### src/rtl/regfile_wb_arbiter.sv
// regfile_wb_arbiter: write-back port arbiter for a 32 x 32-bit register file.
// Arbitrates the debug, ALU and load-unit writers onto a single registered
// write port. It waits in INIT until the register file reports zeroing
// complete. An optional pending-register scoreboard is built only when
// REGFILE_WB_ARB_SCOREBOARD_EN is defined. Without that macro there is no
// busy storage, the claim inputs are ignored, and chk_busy_1/2 read 0.
//
// Handshake: a requester raises *_valid and holds *_sel/*_data stable.
// A transfer happens on the rising edge where *_valid and *_ready are both
// high. *_ready is combinational from the valid inputs and the arbitration
// state, and it is only asserted for the requester granted that cycle.
// A request that has not yet seen ready may be dropped by reset or by
// rf_rst_ready falling. Requesters must keep valid high until they see ready.
module regfile_wb_arbiter (
   input  logic        clk,
   input  logic        rst,
   input  logic        rf_rst_ready,
   input  logic        alu_valid,
   output logic        alu_ready,
   input  logic [4:0]  alu_sel,
   input  logic [31:0] alu_data,
   input  logic        lsu_valid,
   output logic        lsu_ready,
   input  logic [4:0]  lsu_sel,
   input  logic [31:0] lsu_data,
   input  logic        dbg_valid,
   output logic        dbg_ready,
   input  logic [4:0]  dbg_sel,
   input  logic [31:0] dbg_data,
   input  logic        claim_en,
   input  logic [4:0]  claim_sel,
   input  logic [4:0]  chk_sel_1,
   input  logic [4:0]  chk_sel_2,
   output logic        chk_busy_1,
   output logic        chk_busy_2,
   output logic        rf_w_en,
   output logic [4:0]  rf_w_sel,
   output logic [31:0] rf_w_data,
   output logic        arb_ready,
   output logic [0:0]  fsm_state
);

   localparam logic [0:0] ST_INIT = 1'b0;
   localparam logic [0:0] ST_RUN  = 1'b1;

   logic [0:0]  state_q, state_d;
   logic        rr_q, rr_d;            // 0: ALU favoured, 1: LSU favoured
   logic        grant_en;
   logic        gnt_dbg, gnt_alu, gnt_lsu, xfer;
   logic [4:0]  xfer_sel;
   logic [31:0] xfer_data;
   logic        rf_w_en_q, rf_w_en_d;
   logic [4:0]  rf_w_sel_q, rf_w_sel_d;
   logic [31:0] rf_w_data_q, rf_w_data_d;

   // Next state: RUN exactly while the register file reports ready.
   always_comb begin
      state_d = state_q;
      case (state_q)
         ST_INIT: if (rf_rst_ready)  state_d = ST_RUN;
         ST_RUN:  if (!rf_rst_ready) state_d = ST_INIT;
         default: state_d = ST_INIT;
      endcase
   end

   // Grants are blocked the same cycle rf_rst_ready falls, before the state flips.
   assign grant_en = (state_q == ST_RUN) && rf_rst_ready;

   // Fixed priority for debug, round-robin between ALU and LSU.
   always_comb begin
      gnt_dbg = grant_en && dbg_valid;
      gnt_alu = grant_en && !dbg_valid && alu_valid && (!lsu_valid || !rr_q);
      gnt_lsu = grant_en && !dbg_valid && lsu_valid && (!alu_valid || rr_q);
   end

   assign dbg_ready = gnt_dbg;
   assign alu_ready = gnt_alu;
   assign lsu_ready = gnt_lsu;
   assign xfer      = gnt_dbg || gnt_alu || gnt_lsu;

   // Select the granted write and advance the round-robin pointer.
   always_comb begin
      xfer_sel  = 5'd0;
      xfer_data = 32'd0;
      rr_d      = rr_q;
      if (gnt_dbg) begin
         xfer_sel  = dbg_sel;
         xfer_data = dbg_data;
      end else if (gnt_alu) begin
         xfer_sel  = alu_sel;
         xfer_data = alu_data;
         rr_d      = 1'b1;
      end else if (gnt_lsu) begin
         xfer_sel  = lsu_sel;
         xfer_data = lsu_data;
         rr_d      = 1'b0;
      end
   end

   // Write port next values: writes to x0 complete the handshake but are dropped.
   always_comb begin
      rf_w_en_d   = xfer && (xfer_sel != 5'd0);
      rf_w_sel_d  = rf_w_sel_q;
      rf_w_data_d = rf_w_data_q;
      if (xfer) begin
         rf_w_sel_d  = xfer_sel;
         rf_w_data_d = xfer_data;
      end
   end

   // Control state and registered write port.
   always_ff @(posedge clk or posedge rst) begin
      if (rst) begin
         state_q     <= ST_INIT;
         rr_q        <= 1'b0;
         rf_w_en_q   <= 1'b0;
         rf_w_sel_q  <= 5'd0;
         rf_w_data_q <= 32'd0;
      end else begin
         state_q     <= state_d;
         rr_q        <= rr_d;
         rf_w_en_q   <= rf_w_en_d;
         rf_w_sel_q  <= rf_w_sel_d;
         rf_w_data_q <= rf_w_data_d;
      end
   end

   assign rf_w_en   = rf_w_en_q;
   assign rf_w_sel  = rf_w_sel_q;
   assign rf_w_data = rf_w_data_q;
   assign arb_ready = (state_q == ST_RUN);
   assign fsm_state = state_q;

`ifdef REGFILE_WB_ARB_SCOREBOARD_EN
   logic [31:0] busy_q, busy_d;
   logic [31:0] clr_mask, set_mask;

   // Busy mask update: clears from ALU/LSU writes, then claims (claim wins), x0 never busy.
   always_comb begin
      clr_mask = 32'd0;
      set_mask = 32'd0;
      if (gnt_alu) clr_mask[alu_sel] = 1'b1;
      if (gnt_lsu) clr_mask[lsu_sel] = 1'b1;
      if (claim_en) set_mask[claim_sel] = 1'b1;
      if (grant_en) busy_d = (busy_q & ~clr_mask) | set_mask;
      else          busy_d = 32'd0;
      busy_d[0] = 1'b0;
   end

   // Pending-register storage.
   always_ff @(posedge clk or posedge rst) begin
      if (rst) busy_q <= 32'd0;
      else     busy_q <= busy_d;
   end

   assign chk_busy_1 = busy_q[chk_sel_1];
   assign chk_busy_2 = busy_q[chk_sel_2];
`else
   logic unused_claim;
   assign unused_claim = &{1'b0, claim_en, claim_sel, chk_sel_1, chk_sel_2};
   assign chk_busy_1   = 1'b0;
   assign chk_busy_2   = 1'b0;
`endif

endmodule

### config.mk
export PLATFORM = asap7
export DESIGN_NAME = regfile_wb_arbiter
export DESIGN_NICKNAME = d
export VERILOG_FILES = /design/src/rtl/regfile_wb_arbiter.sv
export SDC_FILE = /design/constraint.sdc
export NUM_CORES = 1
export LEC_CHECK = 0
export BUFFER_PORTS_ARGS = -buffer_cell BUFx2_ASAP7_75t_R
export CAP_MARGIN = 40
export CELL_PAD_IN_SITES_DETAIL_PLACEMENT = 0
export CELL_PAD_IN_SITES_GLOBAL_PLACEMENT = 2
export CORE_UTILIZATION = 25
export CORNER = TC
export DETAILED_ROUTE_END_ITERATION = 12
export PLACE_DENSITY_LB_ADDON = 0.25
export SLEW_MARGIN = 10
export SYNTH_ARGS = -nofsm -noshare
export SYNTH_HDL_FRONTEND = slang
export SYNTH_SLANG_ARGS = --single-unit
### constraint.sdc
# times in ps, capacitances in fF
create_clock -name clk -period 320 [get_ports clk]
set_input_delay 16 -clock clk [delete_from_list [all_inputs] [get_ports clk]]
set_output_delay 16 -clock clk [all_outputs]
set_load 2 [all_outputs]
==> impl_metrics.json, run 1 <==
{
  "synth_cell_type_count": 25,
  "total_power_uw": 447,
  "synth.most_common_cell": "INVx1",
  "drive_above_1_share_pct": 59.8,
  "async_reset_ff_share_pct": 100,
  "numPortBuffers": 159,
  "final_antenna_net_count": 0,
  "cts_sinks": 40,
  "crit_path_start_kind": "flop",
  "ys.flop_type": "DFFASRHQNx1",
  "pwr-share-clk_pct": 20.4,
  "critPathKind": "reg -> reg",
  "fillCellCount": 681,
  "intPower_uw": 304,
  "min_period_ps": 289,
  "core-area_sq_um": 125,
  "cts.path.max_buffers": 2,
  "setup_viol": 0,
  "combPwrFrac_pct": 38.5,
  "dp_hpwl_um": 718,
  "power_frac_seq_pct": 41.0,
  "rsz0062_at_grt": "false",
  "p_leak_uw": 0.0350,
  "rows": 41,
  "cellPowerDensity_nw_per_um2": 9110,
  "finalSetupTns_ps": 0,
  "synth_area_leader_cell": "DFFASRHQNx1",
  "hold_class": "in -> async",
  "synthCells": 210,
  "start_util_pct": 25.8,
  "period_share_pct": 90.2,
  "clkLatencyLatePin_ps": 56,
  "whs_ps": -1.99,
  "crit_required_ps": 360,
  "ys_warn_count": 1,
  "die_x_um": 13.4,
  "num-nets-final": 555,
  "cts.clk_slew.worst_paths_ps": 23,
  "die_h_um": 13.4,
  "crit_fanout": 12,
  "wirelength_um": 937,
  "synth.area.top_cells": "DFFASRHQNx1 47%, AO222x2 18%, OA21x2 6.0%",
  "die_area_sq_um": 178,
  "pin_count": 178,
  "outcome": "finished, violations left",
  "num_vias": 3017,
  "end_kind": "flop",
  "grt_usage_pct": 6.31,
  "grt_max_degree": 41,
  "vias_per_cell": 5.97,
  "drv_cap": 0,
  "htreeDepth": 2,
  "max_slew.worst_pin.slew_ps": 179,
  "syn_area_sq_um": 32.3,
  "num_antenna_cells": 0,
  "cts_setup_buffers": 0,
  "cts-buffers-inserted": 5,
  "wl_per_cell_um": 1.86,
  "postCtsResizedCells": 0,
  "route.detailed.drc": 0,
  "final_hold_viol_count": 17,
  "grt_pass1_vias": 3062,
  "grt_pass1_wl_um": 1420,
  "root_buffer": "BUFx4",
  "fin_skew_ps": 3.47,
  "ys_top_cells_by_count": "42 x INVx1, 40 x DFFASRHQNx1, 34 x AO222x2, 19 x NAND2x1, 19 x OA21x2",
  "synth-seq-area-share_pct": 47.0,
  "gp_congestion": 0.536,
  "drtIter0Drc": 55,
  "peakVddDrop_mv": 3.50,
  "failed_checks": "hold timing",
  "synth.top_cell.area_share_pct": 47.0,
  "arrival_ps": 329,
  "p_sw_uw": 142,
  "switching_share_pct": 31.9,
  "finalMaxSlewViolations": 0,
  "ys_ff_latch": 40,
  "area_delta_synth_final_pct": 51.9,
  "synth.avg_cell_area_sq_um": 0.154,
  "slew_headroom_pct": 44.1,
  "drt-pass1-iter-count": 4,
  "clock.fmax_ghz": 3.46,
  "grt_overflow": 0,
  "cts_tree": "done"
}
## cells in the final DEF (no fill, tap or decap), drive strengths merged
| master | n |
|---|---|
| TIELO | 2 |
| AO22 | 1 |
| AND2 | 3 |
| AND5 | 1 |
| AO21 | 18 |
| AO221 | 2 |
| OR4 | 2 |
| AO32 | 2 |
| DFFASRHQN | 40 |
| AO222 | 34 |
| TIEHI | 40 |
| AND3 | 2 |
| AOI211 | 1 |
| BUF | 193 |
| OAI21 | 1 |
| NAND2 | 19 |
| INV | 43 |
| OA21 | 19 |
## power by group through the flow
stage	Clock [uW]	Combinational [uW]	Sequential (uW)
floorplan	0	105	185
finish	91.3	172	183
global placement	0	169	187
CTS	94.6	175	184
detailed placement	0	170	187
global route	98.4	182	185
## metal layers
metal / up-vias / wire (um) / track usage (%)
M1: 1145 / - / -
M2: 1569 / 338 / 12.2
M4: 96 / 96 / 3.60
M6: 0 / 0 / 0
M5: 0 / 103 / 4.48
M3: 207 / 398 / 11.3
M7: - / 0 / 0
## layout make-up
type / count / area [sq um] / area share, %
tap: 82 / 2.39 / 4.88
tie: 42 / 1.84 / 3.75
multi-input combinational: 105 / 13.1 / 26.7
timing repair buffer: 185 / 13.8 / 28.1
sequential: 40 / 15.2 / 30.9
inverter: 43 / 1.92 / 3.93
clock buffer: 8 / 0.831 / 1.70
## kinds of logic (layout without fill, tap and decap cells)
logic type             after synthesis  in the layout  synth area share, %
AOI/OAI and AO/OA                   78             78                 32.3
DFF                                 40             40                 47.0
buffers and inverters               63            236                 12.2
other                                2             42                0.271
and+or+nand+nor                     27             27                 8.27
## timing repair
item / 4_1_cts / 5_1_grt
hold endpoints to repair: 18 / 1
endpoints found under the setup margin: 0 / 0
hold buffers: 20 / 1
## final timing paths
path | startpoint | to | slack [ps] | depth (start not counted)
max in group asynchronous | rst | rf_w_data[14]$_DFFE_PP0P_ | 285 | 2
max reg2reg | arb_ready$_DFF_PP0_ | rf_w_data[9]$_DFFE_PP0P_ | 31 | 6
max | arb_ready$_DFF_PP0_ | rf_w_data[9]$_DFFE_PP0P_ | 31 | 6
min | rst | rf_w_data[21]$_DFFE_PP0P_ | -2 | 2
min in group clk | dbg_sel[2] | rf_w_sel[2]$_DFFE_PP0P_ | 3 | 3
min reg2reg | rr_q$_DFFE_PP0P_ | rr_q$_DFFE_PP0P_ | 64 | 1
## sequential cells by signal (all words and copies together), names as in the netlist
name       flops
arb_ready      1
rf_w_data     32
rf_w_en        1
rf_w_sel       5
rr_q           1
## critical path, cell delays in order (launching register included)
cell and delay (ps):
DFFASRHQNx1 67, INVx3 17, AND3x1 36, AOI211x1 58, BUFx3 52, NAND2x1 16, OA21x2 23
## per-stage QoR
stage	instances	hold WS [ps]	utilization (%)	cell area [sq um]	setup WS [ps]
floorplan	250	5.62	-	34.0	66.8
global placement	476	26.0	37.3	46.7	36.0
detailed placement	476	26.2	37.3	46.7	33.1
CTS	504	0.987	39.2	48.9	27.8
global route	505	0.0484	39.2	49.0	14.7
finish	505	-1.99	39.2	49.0	31.2
No activity file was read; power rests on OpenSTA's default activity.
==> run 2, diff against run 1 <==
--- a/config.mk
+++ b/config.mk
@@ -8,7 +8,5 @@
 export BUFFER_PORTS_ARGS = -buffer_cell BUFx2_ASAP7_75t_R
 export CAP_MARGIN = 40
-export CELL_PAD_IN_SITES_DETAIL_PLACEMENT = 0
-export CELL_PAD_IN_SITES_GLOBAL_PLACEMENT = 2
-export CORE_UTILIZATION = 25
+export CORE_UTILIZATION = 43
 export CORNER = TC
 export DETAILED_ROUTE_END_ITERATION = 12
==> constraint.sdc (replaced) <==
# times in ps, capacitances in fF
create_clock -name clk -period 320 [get_ports clk]
set_input_delay 32 -clock clk [delete_from_list [all_inputs] [get_ports clk]]
set_output_delay 32 -clock clk [all_outputs]
set_load 2 [all_outputs]
==> run 2 against run 1 <==
The flow now finishes without violations. Utilization increased by 27 points. Final area decreased by 3.6%. Cell count decreased by 7.1%. Clock skew increased by 1.0 ps. Hold slack improved by 12 ps. Count of clock-buffer cells in the layout unchanged. Wire length decreased by 11%. Total power increased by 0.55%. Register-to-register slack improved by 11 ps. Die area decreased by 36%. Combinational power decreased by 2%. First-iteration DRC count increased by 20%. Critical path type is now reg -> out. Critical endpoint is now alu_ready.
==> impl_metrics.json, run 2 (same netlist as run 1, synthesis figures left out) <==
{
  "fin_skew_ps": 4.51,
  "cellPowerDensity_nw_per_um2": 9500,
  "end_kind": "output port",
  "grt_max_degree": 41,
  "cts_tree": "done",
  "cts.path.max_buffers": 2,
  "crit_required_ps": 288,
  "wl_per_cell_um": 1.77,
  "finalWorstSetupSlack_ps": 27.7,
  "arrival_ps": 260,
  "crit_path_start_kind": "flop",
  "cts.clk_slew.worst_paths_ps": 36,
  "critPathKind": "reg -> out",
  "final_hold_viol_count": 0,
  "drv_cap": 0,
  "cts-buffers-inserted": 5,
  "wirelength_um": 830,
  "grt_overflow": 0,
  "num-nets-final": 539,
  "drtIter0Drc": 66,
  "largest_reg_flops": 32,
  "num_vias": 2949,
  "cts_setup_buffers": 0,
  "dp_hpwl_um": 654,
  "total_power_uw": 449,
  "min_period_ps": 292,
  "setup_viol": 0,
  "numPortBuffers": 159,
  "die_x_um": 10.7,
  "placed_area_sq_um": 46.0,
  "max_slew.worst_pin.slew_ps": 124,
  "die_area_sq_um": 114,
  "grt_pass1_wl_um": 1270,
  "r2r-start": "rr_q$_DFFE_PP0P_",
  "finalSetupTns_ps": 0,
  "p_leak_uw": 0.0339,
  "hold_class": "in -> async",
  "clock.fmax_ghz": 3.42,
  "startpoint": "arb_ready$_DFF_PP0_",
  "clkLatencyLatePin_ps": 52,
  "drive_above_1_share_pct": 58.0,
  "period_share_pct": 91.3,
  "slew_headroom_pct": 61.4,
  "rsz0062_at_grt": "false",
  "postCtsResizedCells": 0,
  "finalMaxSlewViolations": 0,
  "drt-pass1-iter-count": 4,
  "area_delta_synth_final_pct": 46.5,
  "gp_congestion": 0.533,
  "root_buffer": "BUFx2",
  "whs_ps": 9.58,
  "final_antenna_net_count": 0,
  "dp_slack_ps": 50.9,
  "grt_pass1_vias": 2990,
  "vias_per_cell": 6.29,
  "cts_sinks": 40,
  "layout.cells.most_common_list": "168 x BUFx2, 42 x INVx1, 40 x DFFASRHQNx1, 40 x TIEHIx1, 34 x AO222x2",
  "core-area_sq_um": 71.9,
  "grt_usage_pct": 8.77,
  "outcome": "finished, final reports clean",
  "crit_fanout": 37,
  "start_util_pct": 44.9,
  "die_h_um": 10.7,
  "finalInstanceArea_sq_um": 47.3,
  "route.detailed.drc": 0,
  "rows": 31,
  "num_antenna_cells": 0,
  "peakVddDrop_mv": 2.38,
  "layout_commonest_cell": "BUFx2",
  "fillCellCount": 426,
  "pin_count": 178,
  "htreeDepth": 2
}
[run 2: cell count changes in the layout (fill, tap and decap cells not counted), sizes merged]
cell and change:
BUF -16
[run 2: worst paths after layout]
path,end,slack (ps),cells past startpoint
min in group clk,rf_w_sel[4]$_DFFE_PP0P_,13,3
max in group asynchronous,rf_w_data[13]$_DFFE_PP0P_,273,3
worst max-delay path,alu_ready,28,4
worst min-delay path,rf_w_data[1]$_DFFE_PP0P_,10,3
worst max register to register,rf_w_en$_DFF_PP0_,43,6
worst min register to register,rr_q$_DFFE_PP0P_,60,1
[run 2: final cells by class]
class / instances / area [sq um] / share of cell area (%)
inverters: 43 / 1.91 / 4.04
clock buffers: 8 / 0.948 / 2.00
flip-flops and latches: 40 / 15.2 / 32.1
tie cells: 42 / 1.84 / 3.89
multi-input cells: 105 / 13.1 / 27.7
repair buffers: 169 / 12.5 / 26.5
well taps: 62 / 1.81 / 3.82
[run 2: repair_timing]
| action | in CTS | in global routing |
|---|---|---|
| hold buffers | 4 | 0 |
| endpoints found under the hold margin | 3 | 0 |
| setup endpoints to repair | 0 | 0 |
[run 2: worst max-delay path: stages (launching register included)]
cell and delay, ps:
DFFASRHQNx1 70, INVx3 17, AND3x1 36, AND2x4 48, BUFx2 34
[run 2: metal layers]
| metal | track usage, % | vias up | wire (um) |
|---|---|---|---|
| M1 | - | 1113 | - |
| M2 | 16.5 | 1499 | 255 |
| M3 | 16.7 | 240 | 362 |
| M4 | 5.12 | 97 | 121 |
| M5 | 5.10 | 0 | 90 |
| M6 | 0 | 0 | 0 |
| M7 | 0 | - | 0 |
[run 2: stage by stage]
step,utilization [%],std cells
global route,65.8,469
detailed placement,64.0,457
floorplan,-,250
global placement,64.0,457
CTS,65.8,469
finish,65.8,469
[run 2: where the power goes]
group | switching [uW] | internal, uW | leakage [uW]
Clock | 47.0 | 52.4 | 0.00119
Sequential | 15.9 | 166 | 0.00701
Combinational | 78.3 | 89.3 | 0.0257
